[src/rtl/multicycle_control.sv]
// Multi-cycle control FSM for the 8-bit datapath: fetch/decode/execute/memory/writeback
// sequencing with a bounded memory-ready wait, a sticky timeout flag and a retire counter.
module multicycle_control #(
  parameter int MEM_TIMEOUT = 15,
  parameter int CNT_W       = 8
) (
  input  logic             clk,
  input  logic             reset,
  input  logic [2:0]       opcode,
  input  logic             zero,
  input  logic             mem_ready,
  output logic             PCWrite,
  output logic             pc_src,
  output logic             IRWrite,
  output logic             RegWrite,
  output logic             ALUSrc,
  output logic [1:0]       ALUOp,
  output logic             MemRead,
  output logic             MemWrite,
  output logic             MemtoReg,
  output logic             halted,
  output logic             mem_error,
  output logic [2:0]       state,
  output logic [CNT_W-1:0] retired
);

  typedef enum logic [2:0] {
    S_FETCH  = 3'd0,
    S_DECODE = 3'd1,
    S_EXEC   = 3'd2,
    S_MEM    = 3'd3,
    S_WB     = 3'd4,
    S_HALT   = 3'd5
  } state_t;

  typedef enum logic [2:0] {
    OP_ADD  = 3'b000,
    OP_SUB  = 3'b001,
    OP_ADDI = 3'b010,
    OP_LW   = 3'b011,
    OP_SW   = 3'b100,
    OP_BEQ  = 3'b101,
    OP_NOP  = 3'b110,
    OP_HALT = 3'b111
  } op_t;

  localparam logic [1:0] ALU_ADD = 2'b00;
  localparam logic [1:0] ALU_SUB = 2'b01;

  // Extra headroom bit so the counter can hold MEM_TIMEOUT even when it is a power of two minus one.
  localparam int              WAIT_W     = $clog2(MEM_TIMEOUT + 2);
  localparam logic [WAIT_W-1:0] WAIT_LIMIT = WAIT_W'(MEM_TIMEOUT);

  state_t             state_q, state_d;
  op_t                op_q, op_d;
  logic [WAIT_W-1:0]  wait_q, wait_d;
  logic [CNT_W-1:0]   retired_q;
  logic               mem_error_q;

  logic               retire;
  logic               timeout;
  logic               wait_expired;
  logic               waiting;

  logic               pc_write_c, pc_src_c, ir_write_c, reg_write_c, alu_src_c;
  logic [1:0]         alu_op_c;
  logic               mem_read_c, mem_write_c, mem_to_reg_c, halted_c;

  assign wait_expired = (wait_q == WAIT_LIMIT) && !mem_ready;
  assign waiting      = ((state_q == S_FETCH) || (state_q == S_MEM)) && !mem_ready;

  // NOTE: every signal written here gets a default first so no path leaves it unassigned,
  // which would otherwise infer a latch.
  always_comb begin
    state_d      = state_q;
    op_d         = op_q;
    retire       = 1'b0;
    timeout      = 1'b0;
    pc_write_c   = 1'b0;
    pc_src_c     = 1'b0;
    ir_write_c   = 1'b0;
    reg_write_c  = 1'b0;
    alu_src_c    = 1'b0;
    alu_op_c     = ALU_ADD;
    mem_read_c   = 1'b0;
    mem_write_c  = 1'b0;
    mem_to_reg_c = 1'b0;
    halted_c     = 1'b0;

    case (state_q)
      S_FETCH: begin
        mem_read_c = 1'b1;
        if (mem_ready) begin
          ir_write_c = 1'b1;
          pc_write_c = 1'b1;
          state_d    = S_DECODE;
        end else if (wait_expired) begin
          timeout = 1'b1;
          state_d = S_HALT;
        end
      end

      S_DECODE: begin
        op_d = op_t'(opcode);
        case (op_t'(opcode))
          OP_NOP: begin
            retire  = 1'b1;
            state_d = S_FETCH;
          end
          OP_HALT: begin
            retire  = 1'b1;
            state_d = S_HALT;
          end
          default: state_d = S_EXEC;
        endcase
      end

      S_EXEC: begin
        case (op_q)
          OP_ADD: begin
            state_d = S_WB;
          end
          OP_SUB: begin
            alu_op_c = ALU_SUB;
            state_d  = S_WB;
          end
          OP_ADDI: begin
            alu_src_c = 1'b1;
            state_d   = S_WB;
          end
          OP_LW, OP_SW: begin
            alu_src_c = 1'b1;
            state_d   = S_MEM;
          end
          OP_BEQ: begin
            alu_op_c = ALU_SUB;
            if (zero) begin
              pc_write_c = 1'b1;
              pc_src_c   = 1'b1;
            end
            retire  = 1'b1;
            state_d = S_FETCH;
          end
          default: state_d = S_FETCH;
        endcase
      end

      S_MEM: begin
        if (op_q == OP_SW) mem_write_c = 1'b1;
        else               mem_read_c  = 1'b1;
        if (mem_ready) begin
          if (op_q == OP_SW) begin
            retire  = 1'b1;
            state_d = S_FETCH;
          end else begin
            state_d = S_WB;
          end
        end else if (wait_expired) begin
          timeout = 1'b1;
          state_d = S_HALT;
        end
      end

      S_WB: begin
        reg_write_c  = 1'b1;
        mem_to_reg_c = (op_q == OP_LW);
        retire       = 1'b1;
        state_d      = S_FETCH;
      end

      S_HALT: begin
        halted_c = 1'b1;
      end

      // Codes 6 and 7 recover to FETCH with all strobes idle.
      default: state_d = S_FETCH;
    endcase
  end

  always_comb begin
    wait_d = wait_q;
    if (state_d != state_q) wait_d = '0;
    else if (waiting)       wait_d = wait_q + 1'b1;
  end

  // NOTE: sequential state uses non-blocking assignments so every register samples
  // pre-edge values regardless of statement order.
  always_ff @(posedge clk) begin
    if (reset) begin
      state_q     <= S_FETCH;
      op_q        <= OP_ADD;
      wait_q      <= '0;
      retired_q   <= '0;
      mem_error_q <= 1'b0;
    end else begin
      state_q   <= state_d;
      op_q      <= op_d;
      wait_q    <= wait_d;
      retired_q <= retired_q + CNT_W'(retire);
      if (timeout) mem_error_q <= 1'b1;
    end
  end

  // Strobes are idle for the whole time reset is held, whatever state is registered.
  assign PCWrite   = pc_write_c   & ~reset;
  assign pc_src    = pc_src_c     & ~reset;
  assign IRWrite   = ir_write_c   & ~reset;
  assign RegWrite  = reg_write_c  & ~reset;
  assign ALUSrc    = alu_src_c    & ~reset;
  assign ALUOp     = alu_op_c     & {2{~reset}};
  assign MemRead   = mem_read_c   & ~reset;
  assign MemWrite  = mem_write_c  & ~reset;
  assign MemtoReg  = mem_to_reg_c & ~reset;
  assign halted    = halted_c     & ~reset;

  assign mem_error = mem_error_q;
  assign state     = state_q;
  assign retired   = retired_q;

endmodule
[config.mk]
export PLATFORM = ihp-sg13g2
export DESIGN_NAME = multicycle_control
export DESIGN_NICKNAME = d
export VERILOG_FILES = /design/src/rtl/multicycle_control.sv
export SDC_FILE = /design/constraint.sdc
export NUM_CORES = 1
export LEC_CHECK = 0
export ABC_CLOCK_PERIOD_IN_PS = 1400
export BUFFER_PORTS_ARGS = -buffer_cell sg13g2_buf_1
export CAP_MARGIN = 0
export CORE_MARGIN = 30
export CORE_UTILIZATION = 39
export CTS_CLUSTER_SIZE = 4
export DETAILED_ROUTE_END_ITERATION = 6
export SLEW_MARGIN = 20
export SYNTH_ARGS = -nofsm -noshare
export SYNTH_HDL_FRONTEND = slang
export SYNTH_SLANG_ARGS = --single-unit
[constraint.sdc]
create_clock -name clk -period 1.4 [get_ports clk]
set_clock_uncertainty 0.1 [all_clocks]
set_input_delay 0.28 -clock clk [delete_from_list [all_inputs] [get_ports clk]]
set_output_delay 0.28 -clock clk [all_outputs]
set_load 0.005 [all_outputs]
Word-level counts from Yosys, hierarchy flattened:

Index checks and enable logic that the tools add are counted.
W data, S select, Z words.

* input bits: 7
* register bits after elaboration: 20
* logic and storage cells: 76

* bitwise logic cells: 11
* equality and inequality tests: 14
* mux-type cells: 31
* reduce and logical (&&, ||, !) cells: 13
* add/sub/neg operators: 2

Operator list (count)
* $mux W1: 21
* $eq A3 B3 Y1 const B: 6
* $pmux W3 S5: 1
* $eq A3 B2 Y1 const B: 4
* $mux W3: 4
* $pmux W3 S2: 2
* $reduce_or A2 Y1: 5
* $and A1 B1 Y1: 9
* $add A8 B1 Y8: 1
* $eq A3 B1 Y1 const B: 2
* $logic_not A3 Y1: 2
* $reduce_or A3 Y1: 2
* $add A5 B1 Y5 const B: 1
* $eq A5 B4 Y1 const B: 1
* $pmux W1 S2: 2
* $pmux W1 S4: 1
* $ne A3 B3 Y1: 1
* $and A2 B2 Y2: 1
* $logic_and A1 B1 Y1: 2
* $logic_not A1 Y1: 1
* $logic_or A1 B1 Y1: 1
* $not A1 Y1: 1

Depth between registers and ports, before layout:

* word-level depth: 7
* gate-level depth with buffers: 7
* gate-level depth less buffers: 5

Worst setup path after synthesis:

OpenSTA, ideal clock, no wires.

* path type: register to output
* start: register state_q[2] (netlist: state[2])
* end: output PCWrite
* setup slack: 0.108 ns
* cell stages (with the launch flop): 7
* required time: 1.020 ns
* arrival: 0.912 ns
* cells stage by stage: dfrbpq_1 buf_8 nand2b_2 nand2b_1 nor4_1 and3_1 or2_1

* longest elaborated chain between the ends: 3

RTL lines
* from (decl): RTL line 54 `state_t state_q, state_d;`
* from (signal assigned): RTL line 196 `state_q <= state_d;`
* $eq A3 B2 Y1 or $logic_not A3 Y1 (tied branches): RTL line 90 `case (state_q)`
* $pmux W1 S2 *: RTL line 90
* $and A1 B1 Y1 *: RTL line 205 `assign PCWrite = pc_write_c & ~reset;`
* to (decl): RTL line 12 `output logic PCWrite,`

Every way passes the cells marked *; elsewhere a longest branch is shown, timed or not.

Worst setup path after layout:

* start: register state_q[2] (netlist: state[2])
* end: output MemRead

* longest elaborated chain between the ends: 3

RTL lines
* $eq A3 B2 Y1 or $logic_not A3 Y1 (tied branches): RTL line 90
* $pmux W1 S2 *: RTL line 90
* $and A1 B1 Y1 *: RTL line 211 `assign MemRead = mem_read_c & ~reset;`
* to (decl): RTL line 18 `output logic MemRead,`

Marks and branches as above.

==> metrics.txt <==
status=complete, but fails checks; failing checks=negative setup slack; f_max=approximately 700 MHz; first-pass GRT wire length=8240 um; max-fanout violation count=0; data arrival time of the worst path=between 1 and 1.5 ns; post-layout util=50.5%; PortBufs=28; routed vias=between 1000 and 1500; Pleak=approximately 190 nW; Core ar.=just under 6000 um2; Ant. Diodes=0; endpoints failing setup=2; crit path cell chain=buf_1 -> nand3b_1 -> buf_2 -> a21oi_2 -> nor2_1 -> nor2_1 -> buf_2; final wirelength=about 5300 um; row count=20; worst-path maximum fanout=3; Crit path depth=7; Worst VDD drop=0.00472 V; layout cell share with drive strength beyond 1=a little over an eighth; RSZ-0062 raised after global routing=yes; first-pass iteration count of the detailed router=4; Reg area=a little under 1000 um2; initial core utilization=slightly above 40%; Tap Count=0; clk slew on worst S/H paths=~0.04 ns; setup ws final=-0.0222 ns; max incr delay on CP=0.20 ns; Routed WL per cell=23.4 um; HP Class=in -> reg; DRT iter0 DRCs=65; CTS hold repair buffers=0; Longest Clk Path Bufs=2; CTS tree=done; Final Hold Fails=0; period utilization=102%; DIE WIDTH=137 um; initial antenna violation count=0; Worst Max-Slew Pin Slew=~0.25 ns; Unique masters post-synth=33; CP endpoint kind=output port; top post-synthesis cells by area=dfrbpq_1 42%, a21oi_1 5.8%, nor3_1 5.4%, o21ai_1 5.0%, nor2_1 4.0%; GPL Wtd Cong=about 0.53; Filler Cells Inserted=~350; critical path buffer and inverter count=3; Ports=30; NumNets Final=approximately 240; r2r worst-path depth=9; Num CTS Buffers=5; post-synthesis sequential area ratio=41.9%; multi-input logic area=~1200 um2; end point of the critical path=MemRead; reg-to-reg startpoint=state[2]; fin crit period=about 1.4 ns; Max stage delay cell, worst path=dfrbpq_2; Crit. Startpoint=state[2]; clk root buf=buf_4; largest net degree at the start of global routing=9; top cell type's share of synthesized area=roughly two fifths; Worst R2R Setup Slack=about 0.02 ns; grt total ovfl=0; DR vias/cell=5.81; CTS Sinks=20; Worst EP required=approximately 1 ns; crit start category=register; r2r endpoint=retired[7]; yosys warns=1; # H-tree levels=2; Final HPWL DP=~4100 um; Rel. slew slack=approximately 90%; dpl ws=approximately 0.069 ns; Die Y=between 100 and 150 um; Pwr Density=roughly 420 nW/um2; Synth Cell Area=about 2300 um2; DRC Markers=0; Clk Latency, worst-skew pair=roughly 0.19 ns; Mapped Avg Cell Area=roughly 15 um2; Max Slew Vio Count=0; Synth area leader=dfrbpq_1; GRT Overall Usage=3.82%; CP Class=reg -> out; DRT antenna net count=0; Synth-to-Final Area Change=25.3%; vias in the first global route=1318; max-cap violations=0; Post-Syn Instances=around 160; die area=18900 um2; CP delay by family, top=buffers and inverters; Synth Register Bits=20
==> cell families (layout without fill, tap and decap cells) <==
kind of cell / after synthesis / in the layout / synth area share, %
and+or+nand+nor: 76 / 76 / 31.2
AOI/OAI and AO/OA: 36 / 36 / 15.1
DFF: 20 / 20 / 41.9
buffers and inverters: 13 / 67 / 6.12
xor gates and xnor gates: 7 / 7 / 4.34
other: 2 / 21 / 0.620
muxes: 1 / 1 / 0.775
==> sequential cells by signal (all words and copies together) (netlist names) <==
register and flops:
state 3, retired 8, op_q 3, wait_q 5
mem_error 1
==> synth_stat cells <==
cell type,count
and3_1,3
o21ai_1,13
nor2_1,13
nand3_1,3
a21oi_2,2
buf_2,1
nor2b_1,4
nand2_1,10
mux2_1,1
buf_1,3
dfrbpq_1,20
nor4_1,4
a22oi_1,4
and2_1,4
nand3b_1,2
nand2b_2,2
nor4_2,1
a21oi_1,15
buf_4,1
nor3_2,1
tielo,1
a221oi_1,1
nand2b_1,6
or3_1,6
inv_1,5
xnor2_1,4
a21o_1,1
nand4_1,2
nor3_1,14
buf_8,3
tiehi,1
or2_1,1
xor2_1,3
==> report_power, final <==
group	switching, mW	internal (mW)	total, mW
Sequential	0.0128	0.794	0.807
Clock	0.130	0.131	0.262
Combinational	0.0905	0.0615	0.152
Total	0.234	0.987	1.22
==> placed cells by master (no fill, tap or decap), types with 4 or more instances in the layout <==
master / netlist / final
a22oi_1: 4 / 4
buf_4: 1 / 6
dfrbpq_1: 20 / 17
nor2_1: 13 / 13
nor2b_1: 4 / 4
xnor2_1: 4 / 4
nand2b_1: 6 / 6
and2_1: 4 / 4
inv_1: 5 / 4
buf_1: 3 / 46
o21ai_1: 13 / 13
or3_1: 6 / 6
buf_2: 1 / 9
nor3_1: 14 / 11
tiehi: 1 / 20
nor3_2: 1 / 4
a21oi_1: 15 / 14
nand2_1: 10 / 10
==> area by class of cell <==
type                            count  share of cell area [%]
Multi-Input combinational cell    120                    42.3
Sequential cell                    20                    33.6
Timing Repair Buffer               57                    15.5
Tie cell                           21                    5.19
Clock buffer                        5                    2.47
Inverter                            5                   0.989
==> metrics by stage <==
step                      area [um2]  cells  hold WS (ns)  total power [mW]  TNS (ns)
after floorplan                 2480    174         0.169             0.909         0
after global placement          2710    211         0.178             0.944         0
after detailed placement        2710    211         0.179             0.949         0
after CTS                       2850    222         0.157              1.22    -0.107
after global routing            2930    228         0.152              1.27    -0.744
final                           2930    228         0.164              1.22   -0.0379
==> metal layers <==
layer | wire, um | track usage, % | vias to the layer above
Metal2 | 2620 | 8.99 | 606
Metal4 | 193 | 0 | 0
Metal1 | - | - | 685
Metal5 | 0 | 0 | -
Metal3 | 2520 | 6.55 | 34
==> how the worst min path moves through the flow <==
stage | from | end | slack, ns | depth (start not counted)
6_report | opcode[0] | op_q[0] | 0.16 | 3
5_1_grt | opcode[0] | op_q[0] | 0.15 | 3
4_1_cts | opcode[0] | op_q[0] | 0.16 | 3
3_5_place_dp | mem_error | mem_error | 0.18 | 2
3_3_place_gp | mem_error | mem_error | 0.18 | 2
2_1_floorplan | mem_error | mem_error | 0.17 | 2
==> repair_timing <==
action	CTS	global route
endpoints found under the setup margin	4	18
gates cloned	0	0
resized for setup	7	9
setup buffers	6	7
pin swaps	2	3
==> worst reg2reg max path, stage delays in order, from the launching register on <==
cell and delay [ns]:
dfrbpq_2 0.20, buf_1 0.09, nand3b_1 0.14, buf_1 0.10, nor4_2 0.09, a221oi_1 0.06
buf_2 0.14, buf_8 0.10, or3_1 0.16, a21oi_2 0.07
(Power assumes the default switching activity.)
